The PDK used here is IHP SG13G2 with a modified .lib file: the timing, capacitance and power values were changed, while the .lef, .gds and wire RC files are unchanged. All results below are for the modified .lib, and differ from what the original PDK gives.

$ cat config.mk
export PLATFORM = ihp-sg13g2
export DESIGN_NAME = ex_mem_pipe
export DESIGN_NICKNAME = d
export VERILOG_FILES = /design/src/rtl/ex_mem_pipe.sv
export SDC_FILE = /design/constraint.sdc
export NUM_CORES = 1
export LEC_CHECK = 0
export ABC_CLOCK_PERIOD_IN_PS = 1250
export BUFFER_PORTS_ARGS = -buffer_cell sg13g2_buf_4
export CAP_MARGIN = 20
export CORE_MARGIN = 18
export CORE_UTILIZATION = 55
export DETAILED_ROUTE_END_ITERATION = 10
export LIB_FILES = /design/modified/sg13g2_stdcell_typ_1p20V_25C.lib
export PLACE_DENSITY_LB_ADDON = 0.3
export SYNTH_ARGS = -nofsm -noshare
export SYNTH_HDL_FRONTEND = slang
export SYNTH_SLANG_ARGS = --single-unit
$ cat constraint.sdc
create_clock -name clk -period 1.25 [get_ports clk]
set_input_delay 0 -clock clk [delete_from_list [all_inputs] [get_ports clk]]
set_output_delay 0 -clock clk [all_outputs]
set_load 0.03 [all_outputs]
$ cat src/rtl/ex_mem_pipe.sv
// ex_mem_pipe: EX->MEM pipeline register with valid/ready handshake, flush,
// optional two-entry skid buffer and a saturating backpressure counter.
module ex_mem_pipe #(
   parameter int                   REG_ADDR_W = 5,
   parameter int                   DATA_W     = 32,
   parameter int                   ADDR_W     = 32,
   parameter int                   ALUOP_W    = 8,
   parameter logic [ALUOP_W-1:0]   ALUOP_NONE = '0,
   parameter int                   SKID_EN    = 1,
   parameter int                   CNT_W      = 16
) (
   input  logic                  clk,
   input  logic                  rst,
   input  logic                  flush_i,
   input  logic                  ex_valid_i,
   output logic                  ex_ready_o,
   input  logic [REG_ADDR_W-1:0] ex_wd_i,
   input  logic                  ex_wreg_i,
   input  logic [DATA_W-1:0]     ex_wdata_i,
   input  logic [ALUOP_W-1:0]    ex_aluop_i,
   input  logic [ADDR_W-1:0]     ex_mem_addr_i,
   input  logic [DATA_W-1:0]     ex_reg2_i,
   output logic                  mem_valid_o,
   input  logic                  mem_ready_i,
   output logic [REG_ADDR_W-1:0] mem_wd_o,
   output logic                  mem_wreg_o,
   output logic [DATA_W-1:0]     mem_wdata_o,
   output logic [ALUOP_W-1:0]    mem_aluop_o,
   output logic [ADDR_W-1:0]     mem_mem_addr_o,
   output logic [DATA_W-1:0]     mem_reg2_o,
   output logic [CNT_W-1:0]      stall_cnt_o
);
   localparam int PW = REG_ADDR_W + 1 + DATA_W + ALUOP_W + ADDR_W + DATA_W;
   localparam logic [PW-1:0] RST_VAL = {{(REG_ADDR_W + 1 + DATA_W){1'b0}}, ALUOP_NONE, {(ADDR_W + DATA_W){1'b0}}};
   // Encoding makes bit0 the main valid and bit1 the skid valid, so ready comes straight off a flop.
   typedef enum logic [1:0] {EMPTY = 2'b00, ONE = 2'b01, TWO = 2'b11} state_t;
   state_t st, nxt;
   logic ld_main, ld_skid, shift, accept, pop, main_v, skid_v, wreg_h;
   logic [PW-1:0] main_q, skid_q, in_w;
   logic [ALUOP_W-1:0] aluop_h;
   logic [CNT_W-1:0] cnt_q;
   assign main_v = st[0];
   assign skid_v = st[1];
   assign in_w = {ex_wd_i, ex_wreg_i, ex_wdata_i, ex_aluop_i, ex_mem_addr_i, ex_reg2_i};
   assign ex_ready_o = (SKID_EN != 0) ? ~skid_v : (~main_v | mem_ready_i);
   assign accept = ex_valid_i & ex_ready_o;
   assign pop = main_v & mem_ready_i;
   always_comb begin
      nxt = st;
      ld_main = 1'b0;
      ld_skid = 1'b0;
      shift = 1'b0;
      case (st)
         EMPTY: if (accept) begin nxt = ONE; ld_main = 1'b1; end
         ONE:
            if (accept & (pop | (SKID_EN == 0))) ld_main = 1'b1;
            else if (accept) begin nxt = TWO; ld_skid = 1'b1; end
            else if (pop) nxt = EMPTY;
         TWO: if (pop) begin nxt = ONE; shift = 1'b1; end
         default: nxt = EMPTY;
      endcase
      if (flush_i) begin
         nxt = EMPTY;
         ld_main = 1'b0;
         ld_skid = 1'b0;
         shift = 1'b0;
      end
   end
   always_ff @(posedge clk or negedge rst) begin
      if (!rst) begin
         st <= EMPTY;
         main_q <= RST_VAL;
         skid_q <= RST_VAL;
         cnt_q <= '0;
      end else begin
         st <= nxt;
         if (ld_main) main_q <= in_w;
         else if (shift) main_q <= skid_q;
         if (ld_skid) skid_q <= in_w;
         if (main_v & ~mem_ready_i & ~&cnt_q) cnt_q <= cnt_q + 1'b1;
      end
   end
   assign {mem_wd_o, wreg_h, mem_wdata_o, aluop_h, mem_mem_addr_o, mem_reg2_o} = main_q;
   assign mem_valid_o = main_v;
   assign mem_wreg_o = main_v & wreg_h;
   assign mem_aluop_o = main_v ? aluop_h : ALUOP_NONE;
   assign stall_cnt_o = cnt_q;
endmodule

$ cat ihp-sg13g2_excerpts/config.mk
# Some lines of ihp-sg13g2/config.mk
# The design's config.mk overrides what is set with ?=.
export DONT_USE_CELLS += \
sg13g2_lgcp_1 \
sg13g2_sighold \
sg13g2_slgcp_1 \
sg13g2_dfrbp_2
export IO_PLACER_V ?= Metal2
export IO_PLACER_H ?= Metal3
export MIN_ROUTING_LAYER    ?= Metal2
export MAX_ROUTING_LAYER    ?= Metal5
$ cat ihp-sg13g2_excerpts/tech.lef
# Some lines of ihp-sg13g2/lef/sg13g2_tech.lef
LAYER Metal1
  TYPE ROUTING ;
  DIRECTION HORIZONTAL ;
  PITCH 0.42 ;
  WIDTH 0.16 ;
END Metal1
LAYER Metal2
  TYPE ROUTING ;
  DIRECTION VERTICAL ;
  PITCH 0.48 ;
  WIDTH 0.20 ;
END Metal2
LAYER Metal3
  TYPE ROUTING ;
  DIRECTION HORIZONTAL ;
  PITCH 0.42 ;
  WIDTH 0.20 ;
END Metal3
LAYER Metal4
  TYPE ROUTING ;
  DIRECTION VERTICAL ;
  PITCH 0.48 ;
  WIDTH 0.20 ;
END Metal4
LAYER Metal5
  TYPE ROUTING ;
  DIRECTION HORIZONTAL ;
  PITCH 0.42 ;
  WIDTH 0.20 ;
END Metal5
# Some lines of ihp-sg13g2/lef/sg13g2_stdcell.lef
SITE CoreSite
  CLASS CORE ;
  SIZE 0.48 BY 3.78 ;
END CoreSite
$ cat ihp-sg13g2_excerpts/setRC.tcl
# Some lines of ihp-sg13g2/setRC.tcl
# kohm/um and pF/um, for estimates until the routed wires are extracted.
set_layer_rc -layer Metal2 -resistance 2.53519E-03 -capacitance 1.69121E-04
set_layer_rc -layer Metal3 -resistance 1.54329E-03 -capacitance 1.82832E-04
set_layer_rc -layer Metal4 -resistance 6.31424E-04 -capacitance 1.66454E-04
set_layer_rc -layer Metal5 -resistance 6.84051E-04 -capacitance 8.57431E-05
set_wire_rc -signal -resistance 2.07259E-03 -capacitance 1.73072E-04
set_wire_rc -clock -resistance 2.48603E-03 -capacitance 1.44812E-04
$ cat ihp-sg13g2_excerpts/modified/cells.lib
/* modified .lib: these are not the original PDK's values */
/* Excerpt of the modified library that the flow read. Cells: for some kinds of gate, the type with
   the most instances after synthesis (run 1). It also covers part of the worst setup path after
   synthesis (run 1). Delay tables are given for some arcs of that path, cut to the rows and columns
   near its slews and loads. Of an arc's conditions, only those that set its delay on the path are
   kept. Further tables are examples, with their first few index points only. Everything else is
   left out. */
/* /design/modified/sg13g2_stdcell_typ_1p20V_25C.lib (modified) */
library (sg13g2_stdcell_typ_1p20V_25C) {
  delay_model : table_lookup;
  capacitive_load_unit (1,pf);
  leakage_power_unit : "1pW";
  time_unit : "1ns";
  voltage_unit : "1V";
  nom_voltage : 1.2;
  power_lut_template (POWER_7x7ds1) {
    variable_1 : input_transition_time;
    variable_2 : total_output_net_capacitance;
  }
  lu_table_template (TIMING_DELAY_7x7ds1) {
    variable_1 : input_net_transition;
    variable_2 : total_output_net_capacitance;
  }
  power_lut_template (passive_POWER_7x1ds1) {
    variable_1 : input_transition_time;
  }
  cell (sg13g2_a21oi_1) {
    area : 9.072;
    cell_leakage_power : 82.4234;
    pin (Y) {
      direction : "output";
      function : "!((A1*A2)+B1)";
      timing () {
        related_pin : "A1";
        timing_sense : negative_unate;
        timing_type : combinational;
        cell_rise (TIMING_DELAY_7x7ds1) {
          index_1 ("0.0186, 0.0966, 0.174");
          index_2 ("0.001, 0.0234");
          values ( \
            "0.041281, 0.157259", \
            "0.0639301, 0.185823", \
            "0.0763282, 0.209838" \
          );
        }
      }
    }
    pin (A1) {
      direction : "input";
      capacitance : 0.00280295;
      rise_capacitance : 0.00277691;
      fall_capacitance : 0.00282899;
    }
    pin (A2) {
      direction : "input";
      capacitance : 0.00283603;
      rise_capacitance : 0.00287911;
      fall_capacitance : 0.00279294;
    }
    pin (B1) {
      direction : "input";
      capacitance : 0.00267681;
      rise_capacitance : 0.00274238;
      fall_capacitance : 0.00261124;
    }
  }
  cell (sg13g2_and2_1) {
    area : 9.072;
    cell_leakage_power : 79.8138;
    pin (X) {
      direction : "output";
      function : "(A*B)";
      timing () {
        related_pin : "A";
        timing_sense : positive_unate;
        timing_type : combinational;
        cell_rise (TIMING_DELAY_7x7ds1) {
          index_1 ("0.0186, 0.0966");
          index_2 ("0.001, 0.0234, 0.039");
          values ( \
            "0.0384525, 0.0783476, 0.103695", \
            "0.0571226, 0.0975821, 0.122886" \
          );
        }
      }
    }
    pin (A) {
      direction : "input";
      capacitance : 0.00256799;
      rise_capacitance : 0.00256981;
      fall_capacitance : 0.00256615;
    }
    pin (B) {
      direction : "input";
      capacitance : 0.00256148;
      rise_capacitance : 0.00261539;
      fall_capacitance : 0.00250757;
    }
  }
  cell (sg13g2_buf_1) {
    area : 7.2576;
    cell_leakage_power : 76.1187;
    pin (X) {
      direction : "output";
      function : "A";
      timing () {
        related_pin : "A";
        timing_sense : positive_unate;
        timing_type : combinational;
        cell_fall (TIMING_DELAY_7x7ds1) {
          index_1 ("0.0186, 0.0966, 0.174");
          index_2 ("0.001, 0.0234, 0.039, 0.0648");
          values ( \
            "0.0389967, 0.0798393, 0.105653, 0.148124", \
            "0.0632562, 0.105181, 0.131043, 0.173548", \
            "0.0780115, 0.120963, 0.146906, 0.189525" \
          );
        }
      }
      internal_power () {
        related_pin : "A";
        rise_power (POWER_7x7ds1) {
          index_1 ("0.0186, 0.0966, 0.174");
          index_2 ("0.001, 0.0234, 0.039");
          values ( \
            "0.00577156, 0.00618566, 0.00617503", \
            "0.00549748, 0.0058369, 0.00591447", \
            "0.00553585, 0.00578485, 0.00579355" \
          );
        }
      }
    }
    pin (A) {
      direction : "input";
      capacitance : 0.002535;
      rise_capacitance : 0.00256786;
      fall_capacitance : 0.00250214;
    }
  }
  cell (sg13g2_buf_2) {
    area : 9.072;
    pin (X) {
      direction : "output";
      function : "A";
      timing () {
        related_pin : "A";
        timing_sense : positive_unate;
        timing_type : combinational;
        cell_rise (TIMING_DELAY_7x7ds1) {
          index_1 ("0.0186, 0.0966, 0.174");
          index_2 ("0.001, 0.0468, 0.078");
          values ( \
            "0.0414905, 0.0933895, 0.125776", \
            "0.0691962, 0.121895, 0.154246", \
            "0.0871224, 0.140917, 0.173318" \
          );
        }
      }
    }
    pin (A) {
      direction : "input";
      capacitance : 0.00293357;
      rise_capacitance : 0.00298256;
      fall_capacitance : 0.00288458;
    }
  }
  cell (sg13g2_dfrbpq_1) {
    area : 48.9888;
    cell_leakage_power : 525.831;
    pin (Q) {
      direction : "output";
      function : "IQ";
      timing () {
        related_pin : "CLK";
        timing_sense : non_unate;
        timing_type : rising_edge;
        cell_rise (TIMING_DELAY_7x7ds1) {
          index_1 ("0.0186, 0.0966, 0.174");
          index_2 ("0.001, 0.0234, 0.039");
          values ( \
            "0.10004, 0.141796, 0.169518", \
            "0.124085, 0.166209, 0.194006", \
            "0.140513, 0.18256, 0.210349" \
          );
        }
      }
    }
    pin (CLK) {
      direction : "input";
      capacitance : 0.0026312;
      rise_capacitance : 0.00282088;
      fall_capacitance : 0.00240989;
      internal_power () {
        rise_power (passive_POWER_7x1ds1) {
          index_1 ("0.0186, 0.0966, 0.174");
          values ( \
            "0.0178958, 0.01727, 0.0173128" \
          );
        }
      }
    }
    pin (D) {
      direction : "input";
      capacitance : 0.00134864;
      rise_capacitance : 0.00133905;
      fall_capacitance : 0.00135823;
    }
    pin (RESET_B) {
      direction : "input";
      capacitance : 0.00483233;
      rise_capacitance : 0.00484176;
      fall_capacitance : 0.00482446;
    }
    ff (IQ,IQN) {
      clear : "RESET_B'";
      clocked_on : "CLK";
      next_state : "D";
    }
  }
  cell (sg13g2_inv_1) {
    area : 5.4432;
    cell_leakage_power : 63.0032;
    pin (Y) {
      direction : "output";
      function : "!(A)";
      timing () {
        related_pin : "A";
        timing_sense : negative_unate;
        timing_type : combinational;
        cell_rise (TIMING_DELAY_7x7ds1) {
          index_1 ("0.0186, 0.0966");
          index_2 ("0.001, 0.0234, 0.039");
          values ( \
            "0.0178913, 0.0738603, 0.111479", \
            "0.0346551, 0.11082, 0.149938" \
          );
        }
      }
    }
    pin (A) {
      direction : "input";
      capacitance : 0.00266673;
      rise_capacitance : 0.00271486;
      fall_capacitance : 0.00261861;
    }
  }
  cell (sg13g2_mux2_1) {
    area : 18.144;
    cell_leakage_power : 157.657;
    pin (X) {
      direction : "output";
      function : "(!S*A0)+(S*A1)";
      timing () {
        related_pin : "S";
        timing_sense : negative_unate;
        timing_type : combinational;
        when : "(A0 * !A1)";
        cell_fall (TIMING_DELAY_7x7ds1) {
          index_1 ("0.0186, 0.0966");
          index_2 ("0.001, 0.0234");
          values ( \
            "0.11643, 0.171935", \
            "0.144473, 0.199917" \
          );
        }
      }
      internal_power () {
        related_pin : "S";
        rise_power (POWER_7x7ds1) {
          index_1 ("0.0186, 0.0966");
          index_2 ("0.001, 0.0234");
          values ( \
            "0.0107106, 0.0111597", \
            "0.0106028, 0.0110291" \
          );
        }
      }
    }
    pin (A0) {
      direction : "input";
      capacitance : 0.00369813;
      rise_capacitance : 0.0037546;
      fall_capacitance : 0.00364165;
    }
    pin (A1) {
      direction : "input";
      capacitance : 0.00383653;
      rise_capacitance : 0.00389278;
      fall_capacitance : 0.00378029;
    }
    pin (S) {
      direction : "input";
      capacitance : 0.00671691;
      rise_capacitance : 0.00677846;
      fall_capacitance : 0.00665536;
    }
  }
  cell (sg13g2_nand3_1) {
    area : 9.072;
    cell_leakage_power : 75.8508;
    pin (Y) {
      direction : "output";
      function : "!(A*B*C)";
    }
    pin (A) {
      direction : "input";
      capacitance : 0.00308135;
      rise_capacitance : 0.00311984;
      fall_capacitance : 0.00304287;
    }
    pin (B) {
      direction : "input";
      capacitance : 0.00322015;
      rise_capacitance : 0.00333295;
      fall_capacitance : 0.00310735;
    }
    pin (C) {
      direction : "input";
      capacitance : 0.00318771;
      rise_capacitance : 0.00331727;
      fall_capacitance : 0.00305816;
    }
  }
  cell (sg13g2_nand3b_1) {
    area : 12.7008;
    pin (Y) {
      direction : "output";
      function : "!(!A_N*B*C)";
      timing () {
        related_pin : "B";
        timing_sense : negative_unate;
        timing_type : combinational;
        cell_fall (TIMING_DELAY_7x7ds1) {
          index_1 ("0.0186, 0.0966, 0.174");
          index_2 ("0.001, 0.0234, 0.039");
          values ( \
            "0.0562315, 0.19242, 0.285745", \
            "0.0810279, 0.225939, 0.319727", \
            "0.0980159, 0.25704, 0.352557" \
          );
        }
      }
    }
    pin (A_N) {
      direction : "input";
      capacitance : 0.00237814;
      rise_capacitance : 0.0024102;
      fall_capacitance : 0.00234607;
    }
    pin (B) {
      direction : "input";
      capacitance : 0.00318121;
      rise_capacitance : 0.00329431;
      fall_capacitance : 0.0030681;
    }
    pin (C) {
      direction : "input";
      capacitance : 0.00319913;
      rise_capacitance : 0.00332893;
      fall_capacitance : 0.00306933;
    }
  }
  cell (sg13g2_nor2_1) {
    area : 7.2576;
    cell_leakage_power : 82.9235;
    pin (Y) {
      direction : "output";
      function : "!(A+B)";
    }
    pin (A) {
      direction : "input";
      capacitance : 0.00395288;
      rise_capacitance : 0.00391583;
      fall_capacitance : 0.00398993;
    }
    pin (B) {
      direction : "input";
      capacitance : 0.00379478;
      rise_capacitance : 0.0038906;
      fall_capacitance : 0.00369894;
    }
  }
  cell (sg13g2_nor2b_2) {
    area : 12.7008;
    pin (Y) {
      direction : "output";
      function : "!(A+!B_N)";
      timing () {
        related_pin : "B_N";
        timing_sense : positive_unate;
        timing_type : combinational;
        cell_rise (TIMING_DELAY_7x7ds1) {
          index_1 ("0.174, 0.3294, 0.6408");
          index_2 ("0.001, 0.0468, 0.078");
          values ( \
            "0.14183, 0.278166, 0.368214", \
            "0.178896, 0.316831, 0.406917", \
            "0.230183, 0.372619, 0.462722" \
          );
        }
      }
    }
    pin (A) {
      direction : "input";
      capacitance : 0.00737315;
      rise_capacitance : 0.00757637;
      fall_capacitance : 0.00716993;
    }
    pin (B_N) {
      direction : "input";
      capacitance : 0.00348461;
      rise_capacitance : 0.00354253;
      fall_capacitance : 0.0034267;
    }
  }
  cell (sg13g2_nor4_2) {
    area : 21.7728;
    pin (Y) {
      direction : "output";
      function : "!(A+B+C+D)";
      timing () {
        related_pin : "A";
        timing_sense : negative_unate;
        timing_type : combinational;
        cell_rise (TIMING_DELAY_7x7ds1) {
          index_1 ("0.0186, 0.0966");
          index_2 ("0.001, 0.0468");
          values ( \
            "0.111204, 0.386114", \
            "0.13666, 0.41212" \
          );
        }
      }
    }
    pin (A) {
      direction : "input";
      capacitance : 0.00748654;
      rise_capacitance : 0.00740006;
      fall_capacitance : 0.00757302;
    }
    pin (B) {
      direction : "input";
      capacitance : 0.00743231;
      rise_capacitance : 0.00740975;
      fall_capacitance : 0.00745485;
    }
    pin (C) {
      direction : "input";
      capacitance : 0.00737368;
      rise_capacitance : 0.0074102;
      fall_capacitance : 0.00733716;
    }
    pin (D) {
      direction : "input";
      capacitance : 0.00719416;
      rise_capacitance : 0.00743428;
      fall_capacitance : 0.00695404;
    }
  }
  cell (sg13g2_o21ai_1) {
    area : 9.072;
    cell_leakage_power : 124.107;
    pin (Y) {
      direction : "output";
      function : "!((A1+A2)*B1)";
      timing () {
        related_pin : "A1";
        timing_sense : negative_unate;
        timing_type : combinational;
        cell_rise (TIMING_DELAY_7x7ds1) {
          index_1 ("0.0186, 0.0966, 0.174");
          index_2 ("0.001, 0.0234");
          values ( \
            "0.0695152, 0.232572", \
            "0.0991622, 0.266273", \
            "0.118439, 0.295116" \
          );
        }
      }
    }
    pin (A1) {
      direction : "input";
      capacitance : 0.00384357;
      rise_capacitance : 0.00394917;
      fall_capacitance : 0.00373797;
    }
    pin (A2) {
      direction : "input";
      capacitance : 0.00380828;
      rise_capacitance : 0.0040214;
      fall_capacitance : 0.00359517;
    }
    pin (B1) {
      direction : "input";
      capacitance : 0.00365898;
      rise_capacitance : 0.00376157;
      fall_capacitance : 0.00355639;
    }
  }
  cell (sg13g2_or2_1) {
    area : 9.072;
    cell_leakage_power : 135.576;
    pin (X) {
      direction : "output";
      function : "(A+B)";
      timing () {
        related_pin : "A";
        timing_sense : positive_unate;
        timing_type : combinational;
        cell_rise (TIMING_DELAY_7x7ds1) {
          index_1 ("0.0186, 0.0966, 0.174");
          index_2 ("0.001, 0.0234");
          values ( \
            "0.0496027, 0.10766", \
            "0.0823068, 0.140825", \
            "0.103397, 0.16268" \
          );
        }
      }
    }
    pin (A) {
      direction : "input";
      capacitance : 0.00333281;
      rise_capacitance : 0.00332006;
      fall_capacitance : 0.00334556;
    }
    pin (B) {
      direction : "input";
      capacitance : 0.00310111;
      rise_capacitance : 0.0031711;
      fall_capacitance : 0.00303111;
    }
  }
  cell (sg13g2_xnor2_1) {
    area : 14.5152;
    cell_leakage_power : 130.494;
    pin (Y) {
      direction : "output";
      function : "!(A^B)";
      timing () {
        related_pin : "A";
        timing_sense : non_unate;
        timing_type : combinational;
        cell_rise (TIMING_DELAY_7x7ds1) {
          index_1 ("0.0186, 0.0966, 0.174");
          index_2 ("0.001, 0.0234, 0.039");
          values ( \
            "0.0538521, 0.184551, 0.273584", \
            "0.0811184, 0.216397, 0.30579", \
            "0.0980567, 0.243903, 0.334069" \
          );
        }
      }
    }
    pin (A) {
      direction : "input";
      capacitance : 0.00787051;
      rise_capacitance : 0.00791697;
      fall_capacitance : 0.00782404;
    }
    pin (B) {
      direction : "input";
      capacitance : 0.00712363;
      rise_capacitance : 0.00715345;
      fall_capacitance : 0.00709381;
    }
  }
}
The following results are with the modified .lib, not the original.
Word level (Yosys, flattened, before mapping)
Index checks and enable logic that the tools add are counted.

word-level totals
  flip-flop bits (word level) = 238
  output and inout bits = 128

operators by class
  $add $sub $neg = 1
  equality and inequality tests = 6
  muxes and demuxes = 20
  bitwise operators = 8
  reduce and logical (&&, ||, !) cells = 5

operators by type and width
  kind                                                                    count
  110-bit two-way mux                                                     2
  16-bit by 1-bit adder with 16-bit output (second input constant)        1
  16-bit AND reduction                                                    1
  2-bit two-way mux                                                       6
  1-bit two-way mux                                                       9
  3-bit inequality test (second input constant)                           3
  8-bit two-way mux                                                       1
  1-bit AND                                                               6
  2-bit case mux with 3 select lines                                      1
  4-bit inequality test (second input constant)                           1
  4-bit AND reduction                                                     1
  2-bit by 1-bit equality test with 1-bit output (second input constant)  1
  2-bit equality test (second input constant)                             1
  2-bit logical NOT                                                       1
  1-bit NOT                                                               2
  1-bit case mux with 2 select lines                                      1
  2-bit nonzero test                                                      1
  1-bit logical NOT                                                       1

Depth between registers and ports, before layout
Gate-level depths: netlist (run 1).

  depth after elaboration = 7
  gate-level depth with buffers = 8

Least setup slack after synthesis (run 1)
OpenSTA, ideal clock, no wires.

  kind = reg2reg
  start point = register st[0]
  end point = register cnt_q[14] (netlist: stall_cnt_o[14])
  setup time = 77 ps
  arrival time = 941 ps
  required time = 1,173 ps
  setup slack = 232 ps
  cell stages (with the launch flop) = 7
  path buffers = 2
  period minus slack after synthesis = 1,018 ps
  cells stage by stage = dfrbpq_1 -> buf_2 -> nand3b_1 -> buf_1 -> nor4_2 -> nor2b_2 -> mux2_1

between the ends
  cells in the longest elaborated chain, start to end = 2

ends and longest elaborated chain
  what                     line  source
  from (decl)              37    state_t st, nxt;
  from (signal assigned)   76    st <= nxt;
  1-bit AND (2 in series)  80    if (main_v & ~mem_ready_i & ~&cnt_q) cnt_q <= cnt_q + 1'b1;
  to (signal assigned)     80
  to (decl)                41    logic [CNT_W-1:0] cnt_q;

No other way between the ends.
A chain may end at the register's enable or synchronous reset.

Worst setup path after layout (run 1)
Same ends and word-level chain as after synthesis.

The excerpt's cells in the synthesized netlist (run 1)
instances and area
  cell type                      count  total area (um^2)
  mux2_1                         319    5,787.9
  dfrbpq_1                       238    11,659.3
  buf_1                          122    885.4
  buf_2                          25     226.8
  inv_1                          15     81.6
  a21oi_1                        12     108.9
  and2_1                         12     108.9
  nor2_1                         11     79.8
  o21ai_1                        10     90.7
  nand3_1                        6      54.4
  xnor2_1                        3      43.5
  nand3b_1                       2      25.4
  nor4_2                         1      21.8
  nor2b_2                        1      12.7
  or2_1                          1      9.1
  types not in the excerpt (11)  31     313.6
  all cells                      809    19,510.0

Slew, load and delay along the worst setup path after synthesis (run 1)
OpenSTA, ideal clock, no wires.

start of the path
  kind = reg2reg
  clock arrival at the launching flip-flop = 0.0000 ns

arc by arc
  cell type  pins    edges       input slew (ns)  output load (pF)  cell delay (ns)
  dfrbpq_1   CLK->Q  rise->rise  0.0000           0.0330            0.1530
  buf_2      A->X    rise->rise  0.0906           0.0184            0.0871
  nand3b_1   B->Y    rise->fall  0.0378           0.0025            0.0716
  buf_1      A->X    fall->fall  0.0536           0.0350            0.1104
  nor4_2     A->Y    fall->rise  0.0847           0.0135            0.2080
  nor2b_2    B_N->Y  rise->rise  0.1969           0.0094            0.1724
  mux2_1     S->X    rise->fall  0.0784           0.0014            0.1388

end of the path
  arrival time = 0.9414 ns
  required time = 1.1731 ns
  setup slack = 0.2317 ns

The following results are with the modified .lib, not the original.
==> results of run 1 <==
-- layer usage --
layer   vias up  GRT usage (%)
Metal1     3688              -
Metal2     3326           27.7
Metal3       75           15.7
Metal4        0         0.0952
Metal5        -              0
-- power by group through the flow --
stage          registers, mW  logic [mW]  clock network (mW)
2_1_floorplan           22.1        3.74                   0
3_3_place_gp            22.4        5.50                   0
3_5_place_dp            22.5        5.57                   0
4_1_cts                 22.4        5.83                6.55
5_1_grt                 22.6        6.19                6.88
6_report                22.4        5.88                6.58
-- layout by cell type, fill, tap and decap left out --
master / instances
nor4_2: 1
and2_1: 12
nand2b_1: 3
buf_2: 18
nand3_1: 6
a21oi_1: 12
mux2_1: 319
buf_1: 81
dlygate4sd3_1: 114
and4_1: 1
o21ai_1: 10
buf_4: 248
buf_16: 32
inv_1: 15
a21o_1: 1
nor4_1: 1
inv_2: 1
xnor2_1: 3
xor2_1: 1
a22oi_1: 7
nor2b_2: 1
nand3b_1: 2
dfrbpq_1: 238
nor3_1: 6
buf_8: 22
nand4_1: 3
nor2b_1: 2
nor2_1: 11
or2_1: 1
nor3_2: 1
nand2_1: 5
-- registers in the layout, indices dropped and copies added (netlist names) --
name and flops:
main_q 110, skid_q 110, stall_cnt_o 16, st 2
-- cells in the mapped netlist (3+ instances only) --
library cell    n
inv_1          15
nand2_1         5
mux2_1        319
buf_2          25
nand4_1         3
o21ai_1        10
and2_1         12
nor3_1          6
nand2b_1        3
a22oi_1         7
dfrbpq_1      238
xnor2_1         3
nor2_1         11
buf_1         122
nand3_1         6
a21oi_1        12
-- worst paths after layout --
path	endpoint	startpoint	slack, ns
min in group asynchronous	skid_q[75]	rst	0.23
max in group asynchronous	main_q[56]	rst	0.56
min reg2reg	main_q[69]	main_q[69]	0.21
max reg2reg	stall_cnt_o[14]	st[0]	0.12
max	stall_cnt_o[14]	st[0]	0.12
min	st[1]	ex_valid_i	0.05
-- area by class of cell --
| type | instances | area, µm² | share of cell area (%) |
|---|---|---|---|
| Timing Repair Buffer | 474 | 6520 | 24.5 |
| Multi-Input combinational cell | 409 | 6660 | 25.0 |
| Inverter | 15 | 81.6 | 0.307 |
| Sequential cell | 238 | 11700 | 43.9 |
| Clock inverter | 1 | 7.26 | 0.0273 |
| Clock buffer | 41 | 1660 | 6.26 |
-- worst max-delay path: cells and delay by family (launching register included) --
kind          cells  cell delay [ns]
buf+inv           2             0.24
simple gates      3             0.53
flops             1             0.12
mux               1             0.15
-- per-stage QoR --
step                cell area [µm²]  setup slack [ns]  instances  total power [mW]
floorplan                     19500             0.232        809              25.9
finish                        26600             0.122       1178              34.9
global placement              23100             0.179       1022              27.9
global route                  26600            0.0384       1178              35.7
CTS                           26600             0.125       1178              34.8
detailed placement            23100             0.131       1022              28.0
-- what timing repair did --
| action | 4_1_cts | 5_1_grt |
|---|---|---|
| setup buffers | 0 | 0 |
| hold buffers | 114 | 0 |
| endpoints found under the hold margin | 127 | 0 |
-- cells by family (layout without fill, tap and decap cells) --
kind of cell	count (synthesis)	after routing	share of synthesized area, %
simple gates	56	56	2.68
compound gates	30	30	1.48
xor+xnor	4	4	0.298
buf+inv	162	531	6.12
flops	238	238	59.8
mux	319	319	29.7
==> summary.txt, run 1 <==
Route
  – 1st-iter DRT viols: about 300
  – Drt via density: about 6
  – Vias: a little over 7k
  – Post-DRT Antenna Nets: 0
  – Metal4 routed WL: between 400 and 500 µm
  – Wl on Metal2: 23.0 mm
  – DRC errors left: 0
  – Highest metal layer with signal wires: Metal4
  – Pre-antenna DRT Iters: 4
  – Wire per inst: ~34 µm
  – Final WL: 40.2 mm
  – Metal3 WL: ~17 mm

Yosys
  – Syn_area_per_cell: between 20 and 25 µm²
  – Net Count, Synth: 924
  – Yosys top cell area share: around three fifths
  – Mapped Area: just under 20000 µm²
  – Area leader, netlist: dfrbpq_1
  – Synth top area cells: dfrbpq_1 (60%), mux2_1 (30%), buf_1 (4.5%)
  – Post-synthesis cell count: 809
  – Seq/Total Area, Yosys: approximately 60%
  – Yosys cell types: 26
  – Ys Warns: 1
  – Top FF cell, synth: dfrbpq_1
  – FF+latch count, synth: approximately 240

Floorplan
  – Die area: 50300 µm²
  – Initial Util: approximately 56%
  – Ports: ~240
  – Core area: about 35000 µm²
  – Die Span X: between 200 and 250 µm
  – Row cnt: 49
  – Tap Count: 0
  – Die height: about 220 µm

Worst setup path
  – CP Data Required Time: roughly 1.4 ns
  – CP Class: reg -> reg
  – Cell repeated most along the worst path: buf_1
  – Slowest CP cell: nor4_2
  – Crit path max fanout: 8
  – Critical path startpoint category: flop
  – Worst path arrival time: 1.26 ns
  – Crit path cell chain: buf_1, nand3b_1, buf_1, nor4_2, nor2b_2, mux2_1
  – Critical Path Sink Type: flop
  – Delay of the slowest critical-path stage: ~0.24 ns
  – Worst r2r path cells: 6

Timing
  – Final Cycle Share: between 90% and 100%
  – Maximum clock rate: roughly 0.9 GHz
  – RSZ-0062 raised after global routing: false
  – Slew headroom: between 80% and 90%
  – Final hold slack: around 0.045 ns
  – Crit path time final: ~1.1 ns
  – Hold Vio Cnt, Final: 0
  – Max-slew violation count: 0
  – Max-fanout violation count: 0
  – Post-Route Setup TNS: 0 ns
  – Final setup violation count: 0
  – Layout Skew: between 0.004 and 0.005 ns
  – Actual slew at the worst max-slew pin: about 0.29 ns

Pwr
  – Power share of the combinational group: around 17%
  – Worst IR Drop VDD: approximately 15 mV
  – P_int: slightly below 30 mW
  – Leakage: 769 nW
  – Power Density: between 1000 and 1500 nW/µm²
  – Clock share of power: approximately a fifth
  – Sw Pwr: about 5.8 mW
  – Reg power frac: 64.3%
  – Switching Fraction: between 10% and 20%

Min path
  – WHS Path Cells: 3
  – Hold Path Class: in -> reg

Clock network
  – Latest clock arrival within the worst-skew pair: roughly 0.21 ns
  – Maximum clock path buffer count: 3
  – Clock sink count: 238
  – Clk slew on worst S/H paths: about 0.02 ns
  – TritonCTS Buffers: 39
  – Clk root buf: buf_8
  – # H-tree levels: 3
  – Cts repair resizes: 0
  – TritonCTS clock tree: built

Global route
  – Grt ovf: 0
  – Number of antenna violations at the first check in global routing: 0
  – First-pass GRT wire length: slightly above 60 mm
  – Largest net degree at the start of global routing: 9
  – Global-route usage over all layers: 10.5%
  – Vias in the first global route: about 8.1k

Final layout
  – Final net count: roughly 1.3k
  – Layout cell share with drive strength beyond 1: between 20% and 30%
  – Area growth, synth to finish: 36.3%
  – Final Util: 76.5%
  – FILL cells: 1184
  – Antenna cells: 0

Placement
  – Gp weighted congestion: 0.562
  – Port bufs: 242
  – DP HPWL: 27.9 mm

Status
  – Status: completed

Flow run
  – Max Cap Violations: 0
Power figures use the tool's default switching activity.
==> run 2: changes to the inputs <==
--- a/config.mk
+++ b/config.mk
@@ -6,11 +6,12 @@
 export NUM_CORES = 1
 export LEC_CHECK = 0
 export ABC_CLOCK_PERIOD_IN_PS = 1250
-export BUFFER_PORTS_ARGS = -buffer_cell sg13g2_buf_4
+export BUFFER_PORTS_ARGS = -buffer_cell sg13g2_buf_2
 export CAP_MARGIN = 20
 export CORE_MARGIN = 18
 export CORE_UTILIZATION = 55
 export DETAILED_ROUTE_END_ITERATION = 10
+export HOLD_SLACK_MARGIN = 0.1
 export LIB_FILES = /design/modified/sg13g2_stdcell_typ_1p20V_25C.lib
 export PLACE_DENSITY_LB_ADDON = 0.3
 export SYNTH_ARGS = -nofsm -noshare
The following results are with the modified .lib, not the original.
==> summary.txt, run 2 (synthesis results as in run 1) <==
Final layout
  – Final net count: 1289 (-0.23%)
  – Most common cell after layout, fill and taps aside: mux2_1
  – Design Area, Final: 25200 µm² (-5.0%)
  – Final non-filler cell total: 1175 (-0.25%)
  – Layout cell share with drive strength beyond 1: 28.1% (+0.58 points)
  – Antenna cells: 0 (unchanged)
  – Area growth, synth to finish: 29.4%
  – Most frequent cells in the layout: mux2_1 (319), buf_2 (268), dfrbpq_1 (238)

Pwr
  – Power Density: 1350 nW/µm² (+2.8%)
  – Clock share of power: 19.2% (+0.3 points)
  – P_int: 28.5 mW (-2.1%)
  – Reg power frac: 65.6% (+1.3 points)
  – Switching Fraction: 16.4% (-0.26 points)
  – Power share of the combinational group: 15.3% (-1.6 points)
  – Sw Pwr: 5.59 mW (-4.0%)
  – Worst IR Drop VDD: 16.4 mV (+7.2%)
  – Leakage: 834 nW (+8.4%)

Timing
  – Max-slew violation count: 0 (unchanged)
  – RSZ-0062 raised after global routing: false
  – Layout Skew: 0.00292 ns (-0.00129 ns)
  – Post-Route Setup TNS: 0 ns (unchanged)
  – Slew headroom: 86.9% (-1.7 points)
  – Final Cycle Share: 92.9% (+2.7 points)
  – Maximum clock rate: 0.861 GHz (-2.9%)
  – Final setup violation count: 0 (unchanged)
  – Max-fanout violation count: 0 (unchanged)
  – Hold Vio Cnt, Final: 0 (unchanged)
  – Actual slew at the worst max-slew pin: 0.329 ns (+0.0423 ns)
  – Crit path time final: 1.16 ns (+0.0333 ns)

Placement
  – Placed inst area: 21700 µm² (-5.9%)
  – DP HPWL: 27.1 mm (-2.9%)
  – Gp weighted congestion: 0.562 (about the same)
  – Port bufs: 242 (unchanged)
  – Cells after DPL: 1018 (-0.39%)

Clock network
  – Maximum clock path buffer count: 3 (unchanged)
  – Clk slew on worst S/H paths: 0.02 ns (about the same)
  – Latest clock arrival within the worst-skew pair: 0.21 ns (about the same)
  – Clk root buf: buf_8
  – Cts repair resizes: 0 (unchanged)
  – # H-tree levels: 3 (unchanged)
  – TritonCTS clock tree: built
  – TritonCTS Buffers: 39 (unchanged)
  – Clock sink count: 238 (unchanged)

Worst setup path
  – Slowest CP cell: mux2_1
  – CP Class: reg -> reg
  – R2R Path End: main_q[2]
  – Crit path buf inv count: 3 (+1)
  – Delay of the slowest critical-path stage: 0.18 ns (-0.06 ns)
  – Delay-heaviest family, CP: buffers and inverters
  – Flop-to-flop setup slack: 0.09 ns (-0.03 ns)
  – Crit path cell chain: nand2b_1, nor3_1, buf_2, buf_8, buf_1, mux2_1, mux2_1
  – Critical path startpoint category: flop
  – Critical Path Sink Type: flop
  – CP Data Required Time: 1.38 ns (about the same)
  – Reg-to-Reg Start: st[1]
  – Worst path arrival time: 1.29 ns (+0.03 ns)
  – Cell repeated most along the worst path: mux2_1
  – Crit path max fanout: 8 (unchanged)
  – Worst r2r path cells: 7 (+1)

Floorplan
  – Initial Util: 56.1% (unchanged)
  – Tap Count: 0 (unchanged)
  – Ports: 243 (unchanged)
  – Die area: 50300 µm² (unchanged)
  – Row cnt: 49 (unchanged)
  – Die Span X: 224 µm (unchanged)
  – Die height: 224 µm (unchanged)
  – Core area: 34800 µm² (unchanged)

Global route
  – Metal4 Track Usage GR: 0.424% (+0.33 points)
  – Vias in the first global route: 7839 (-2.8%)
  – GRT Metal3 Usage: 15.5% (-0.22 points)
  – First-pass GRT wire length: 58.2 mm (-5.7%)
  – GR peak layer: Metal2
  – Metal2 Usage GRT: 24.3% (-3.4 points)
  – Grt ovf: 0 (unchanged)
  – Number of antenna violations at the first check in global routing: 0 (unchanged)
  – Global-route usage over all layers: 9.80% (-0.74 points)
  – Largest net degree at the start of global routing: 9 (unchanged)

Route
  – 1st-iter DRT viols: 360 (+18%)
  – Drt via density: 5.98 (-0.61%)
  – Vias: 7028 (-0.86%)
  – Wire per inst: 31.8 µm (-6.7%)
  – Post-DRT Antenna Nets: 0 (unchanged)
  – DRC errors left: 0 (unchanged)
  – Final WL: 37.4 mm (-6.9%)
  – Pre-antenna DRT Iters: 4 (unchanged)

Flow run
  – Max Cap Violations: 0 (unchanged)

Min path
  – WHS Path Cells: 3 (unchanged)
  – Hold endpoint: skid_q[92]
  – Hold Crit Start: ex_wdata_i[20]
  – Hold Path Class: in -> reg

Status
  – Status: completed
==> run 2: changes by cell type in the layout (fill, tap and decap cells not counted) <==
cell	previous run	this run
buf_1	81	71
buf_2	18	268
buf_4	248	5
buf_8	22	21
dlygate4sd3_1	114	115
==> run 2: power groups by stage <==
stage / clock (mW) / sequential [mW] / combinational (mW)
after global placement: 0 / 22.4 / 4.86
after global routing: 6.83 / 22.5 / 5.51
after CTS: 6.54 / 22.3 / 5.19
after floorplan: 0 / 22.1 / 3.74
after detailed placement: 0 / 22.4 / 4.94
final: 6.52 / 22.3 / 5.19
==> run 2: layout make-up <==
class                      instances  area (µm²)
clock buffer                      41        1660
clock inverter                     1        7.26
fill                            1281        9510
inverter                          15        81.6
multi-input combinational        409        6660
sequential                       238       11700
timing repair buffer             471        5180
==> run 2: worst min-delay path, cell delays in order <==
cell and delay, ns:
dlygate4sd3_1 0.26, buf_2 0.05, mux2_1 0.07
==> run 2: timing repair <==
| action | CTS | global route |
|---|---|---|
| hold buffers | 115 | 0 |
| endpoints found under the hold margin | 228 | 0 |
| setup buffers | 0 | 0 |
==> run 2: layer usage <==
layer	vias to the layer above	wire length (µm)
Metal2	3278	20300
Metal4	4	646
Metal3	89	16400
Metal1	3657	-
Metal5	-	8
==> run 2: how the worst max path moves through the flow <==
stage / endpoint / from / slack, ns / cells after the start
finish: main_q[2] / st[1] / 0.09 / 7
global route: main_q[2] / st[1] / 0.01 / 7
CTS: main_q[2] / st[1] / 0.11 / 7
detailed placement: main_q[2] / st[1] / 0.11 / 7
global placement: main_q[95] / st[0] / 0.13 / 6
floorplan: stall_cnt_o[14] / st[0] / 0.23 / 6
==> run 2: through the flow <==
step | total power [mW] | utilization [%] | setup slack [ns] | hold slack [ns]
after floorplan | 25.9 | - | 0.232 | 0.0376
after global placement | 27.2 | 62.4 | 0.133 | 0.107
after detailed placement | 27.3 | 62.4 | 0.109 | 0.108
after CTS | 34.1 | 72.6 | 0.110 | 0.180
after global routing | 34.8 | 72.6 | 0.0136 | 0.184
final | 34.0 | 72.6 | 0.0885 | 0.205
==> run 3: changes to the inputs <==
--- a/config.mk
+++ b/config.mk
@@ -14,6 +14,7 @@
 export HOLD_SLACK_MARGIN = 0.1
 export LIB_FILES = /design/modified/sg13g2_stdcell_typ_1p20V_25C.lib
 export PLACE_DENSITY_LB_ADDON = 0.3
+export RECOVER_POWER = 50
 export SYNTH_ARGS = -nofsm -noshare
 export SYNTH_HDL_FRONTEND = slang
 export SYNTH_SLANG_ARGS = --single-unit
The following results are with the modified .lib, not the original.
==> summary.txt, run 3 (synthesis results as in run 1) <==
Worst setup path
  – Critical Path Sink Type: flop
  – R2R Path End: main_q[2]
  – Worst Setup EP: skid_q[73]
  – CP Class: in -> reg
  – Critical path startpoint category: input pin
  – Flop-to-flop setup slack: 0.10 ns (about the same)
  – Worst path arrival time: 1.29 ns (about the same)
  – Worst r2r path cells: 7 (unchanged)
  – Critical Path Source: mem_ready_i
  – Crit path max fanout: 8 (unchanged)
  – Reg-to-Reg Start: st[1]
  – CP Data Required Time: 1.38 ns (about the same)

Route
  – DRC errors left: 0 (unchanged)
  – Final WL: 37.2 mm (-0.38%)
  – Drt via density: 5.95 (-0.47%)
  – Vias: 6995 (-0.47%)
  – Pre-antenna DRT Iters: 4 (unchanged)
  – Post-DRT Antenna Nets: 0 (unchanged)
  – Wire per inst: 31.7 µm (-0.38%)
  – 1st-iter DRT viols: 402 (+12%)

Clock network
  – TritonCTS Buffers: 39 (unchanged)
  – Hold Buf Count CTS: 115 (unchanged)
  – Maximum clock path buffer count: 3 (unchanged)
  – Cts repair resizes: 0 (unchanged)
  – # H-tree levels: 3 (unchanged)
  – Clk root buf: buf_8
  – Postcts setup bufs: 0 (unchanged)
  – Clk slew on worst S/H paths: 0.02 ns (about the same)
  – Latest clock arrival within the worst-skew pair: 0.21 ns (about the same)
  – Clock sink count: 238 (unchanged)
  – TritonCTS clock tree: built

Timing
  – Max-slew violation count: 0 (unchanged)
  – Slew headroom: 86.9% (about the same)
  – Max-fanout violation count: 0 (unchanged)
  – Maximum clock rate: 0.861 GHz (about the same)
  – Crit path time final: 1.16 ns (-0.000306 ns)
  – Layout Skew: 0.00314 ns (+0.000211 ns)
  – Final Cycle Share: 92.9% (about the same)
  – Hold Vio Cnt, Final: 0 (unchanged)
  – Final setup violation count: 0 (unchanged)
  – Actual slew at the worst max-slew pin: 0.328 ns (-0.000964 ns)
  – RSZ-0062 raised after global routing: false
  – Post-Route Setup TNS: 0 ns (unchanged)

Status
  – Status: completed

Placement
  – Gp weighted congestion: 0.562 (unchanged)
  – DP HPWL: 27.1 mm (unchanged)
  – Port bufs: 242 (unchanged)
  – Placed inst area: 21700 µm² (unchanged)

Floorplan
  – Die area: 50300 µm² (unchanged)
  – Core area: 34800 µm² (unchanged)
  – Initial Util: 56.1% (unchanged)
  – Die Span X: 224 µm (unchanged)
  – Row cnt: 49 (unchanged)
  – Die height: 224 µm (unchanged)
  – Ports: 243 (unchanged)
  – Tap Count: 0 (unchanged)

Final layout
  – FILL cells: 1350 (+5.4%)
  – Layout cell share with drive strength beyond 1: 17.3% (-11 points)
  – Final net count: 1289 (unchanged)
  – Most frequent cells in the layout: mux2_1 (319), dfrbpq_1 (238), buf_1 (198)
  – Footprint of the multi-input gates: 6660 µm² (unchanged)
  – Design Area, Final: 25000 µm² (-0.97%)
  – Most common cell after layout, fill and taps aside: mux2_1
  – Final Util: 71.9% (-0.70 points)
  – Area growth, synth to finish: 28.2%
  – Reg area: 11700 µm² (unchanged)
  – Antenna cells: 0 (unchanged)

Global route
  – Number of antenna violations at the first check in global routing: 0 (unchanged)
  – Global-route usage over all layers: 9.80% (unchanged)
  – Vias in the first global route: 7839 (unchanged)
  – First-pass GRT wire length: 58.2 mm (unchanged)
  – Largest net degree at the start of global routing: 9 (unchanged)
  – Grt ovf: 0 (unchanged)

Pwr
  – Switching Fraction: 16.5% (+0.039 points)
  – Sw Pwr: 5.56 mW (-0.65%)
  – Worst IR Drop VDD: 16.8 mV (+2.6%)
  – P_int: 28.2 mW (-0.94%)
  – Power share of the combinational group: 14.6% (-0.7 points)
  – Power Density: 1350 nW/µm² (about the same)
  – Leakage: 837 nW (+0.27%)
  – Clock share of power: 19.3% (about the same)
  – Reg power frac: 66.1% (+0.5 points)

Min path
  – Hold Path Class: in -> reg
  – WHS Path Cells: 3 (unchanged)

Flow run
  – Max Cap Violations: 0 (unchanged)
## run 3: layout make-up
| cell class | count | share of cell area [%] |
|---|---|---|
| clock inverters | 1 | 0.0290 |
| flip-flops and latches | 238 | 46.6 |
| clock buffers | 41 | 6.65 |
| inverters | 15 | 0.327 |
| repair buffers | 471 | 19.7 |
| multi-input cells | 409 | 26.6 |
## run 3: routing by layer
| metal | vias to the layer above | wire length (µm) | GRT usage (%) |
|---|---|---|---|
| Metal5 | - | 7 | 0 |
| Metal1 | 3655 | - | - |
| Metal4 | 2 | 635 | 0.424 |
| Metal2 | 3259 | 20200 | 24.3 |
| Metal3 | 79 | 16400 | 15.5 |
## run 3: critical path, stage by stage
cell and delay (ns):
dlygate4sd3_1 0.26, buf_1 0.08, inv_1 0.05, nand2_1 0.11, nor3_1 0.29, buf_1 0.14, buf_1 0.13, buf_8 0.09
mux2_1 0.14
## run 3: through the flow
stage / power, mW / hold slack (ns) / setup WS, ns / std cells
after detailed placement: 27.3 / 0.108 / 0.109 / 1018
after floorplan: 25.9 / 0.0376 / 0.232 / 809
final: 33.7 / 0.206 / 0.0888 / 1175
after CTS: 34.1 / 0.180 / 0.110 / 1175
after global placement: 27.2 / 0.107 / 0.133 / 1018
after global routing: 34.5 / 0.184 / 0.0136 / 1175
## run 3: worst min path at each step
stage	start	end
5_1_grt	ex_wdata_i[20]	skid_q[92]
6_report	ex_wdata_i[20]	skid_q[92]
3_5_place_dp	flush_i	st[0]
2_1_floorplan	flush_i	st[0]
3_3_place_gp	flush_i	st[0]
4_1_cts	ex_wdata_i[4]	skid_q[76]
## run 3: power by group through the flow
stage                     sequential [mW]  combinational (mW)  clock, mW
after floorplan                      22.1                3.74          0
after global placement               22.4                4.86          0
after detailed placement             22.4                4.94          0
after CTS                            22.3                5.19       6.54
after global routing                 22.5                5.24       6.83
final                                22.3                4.91       6.51
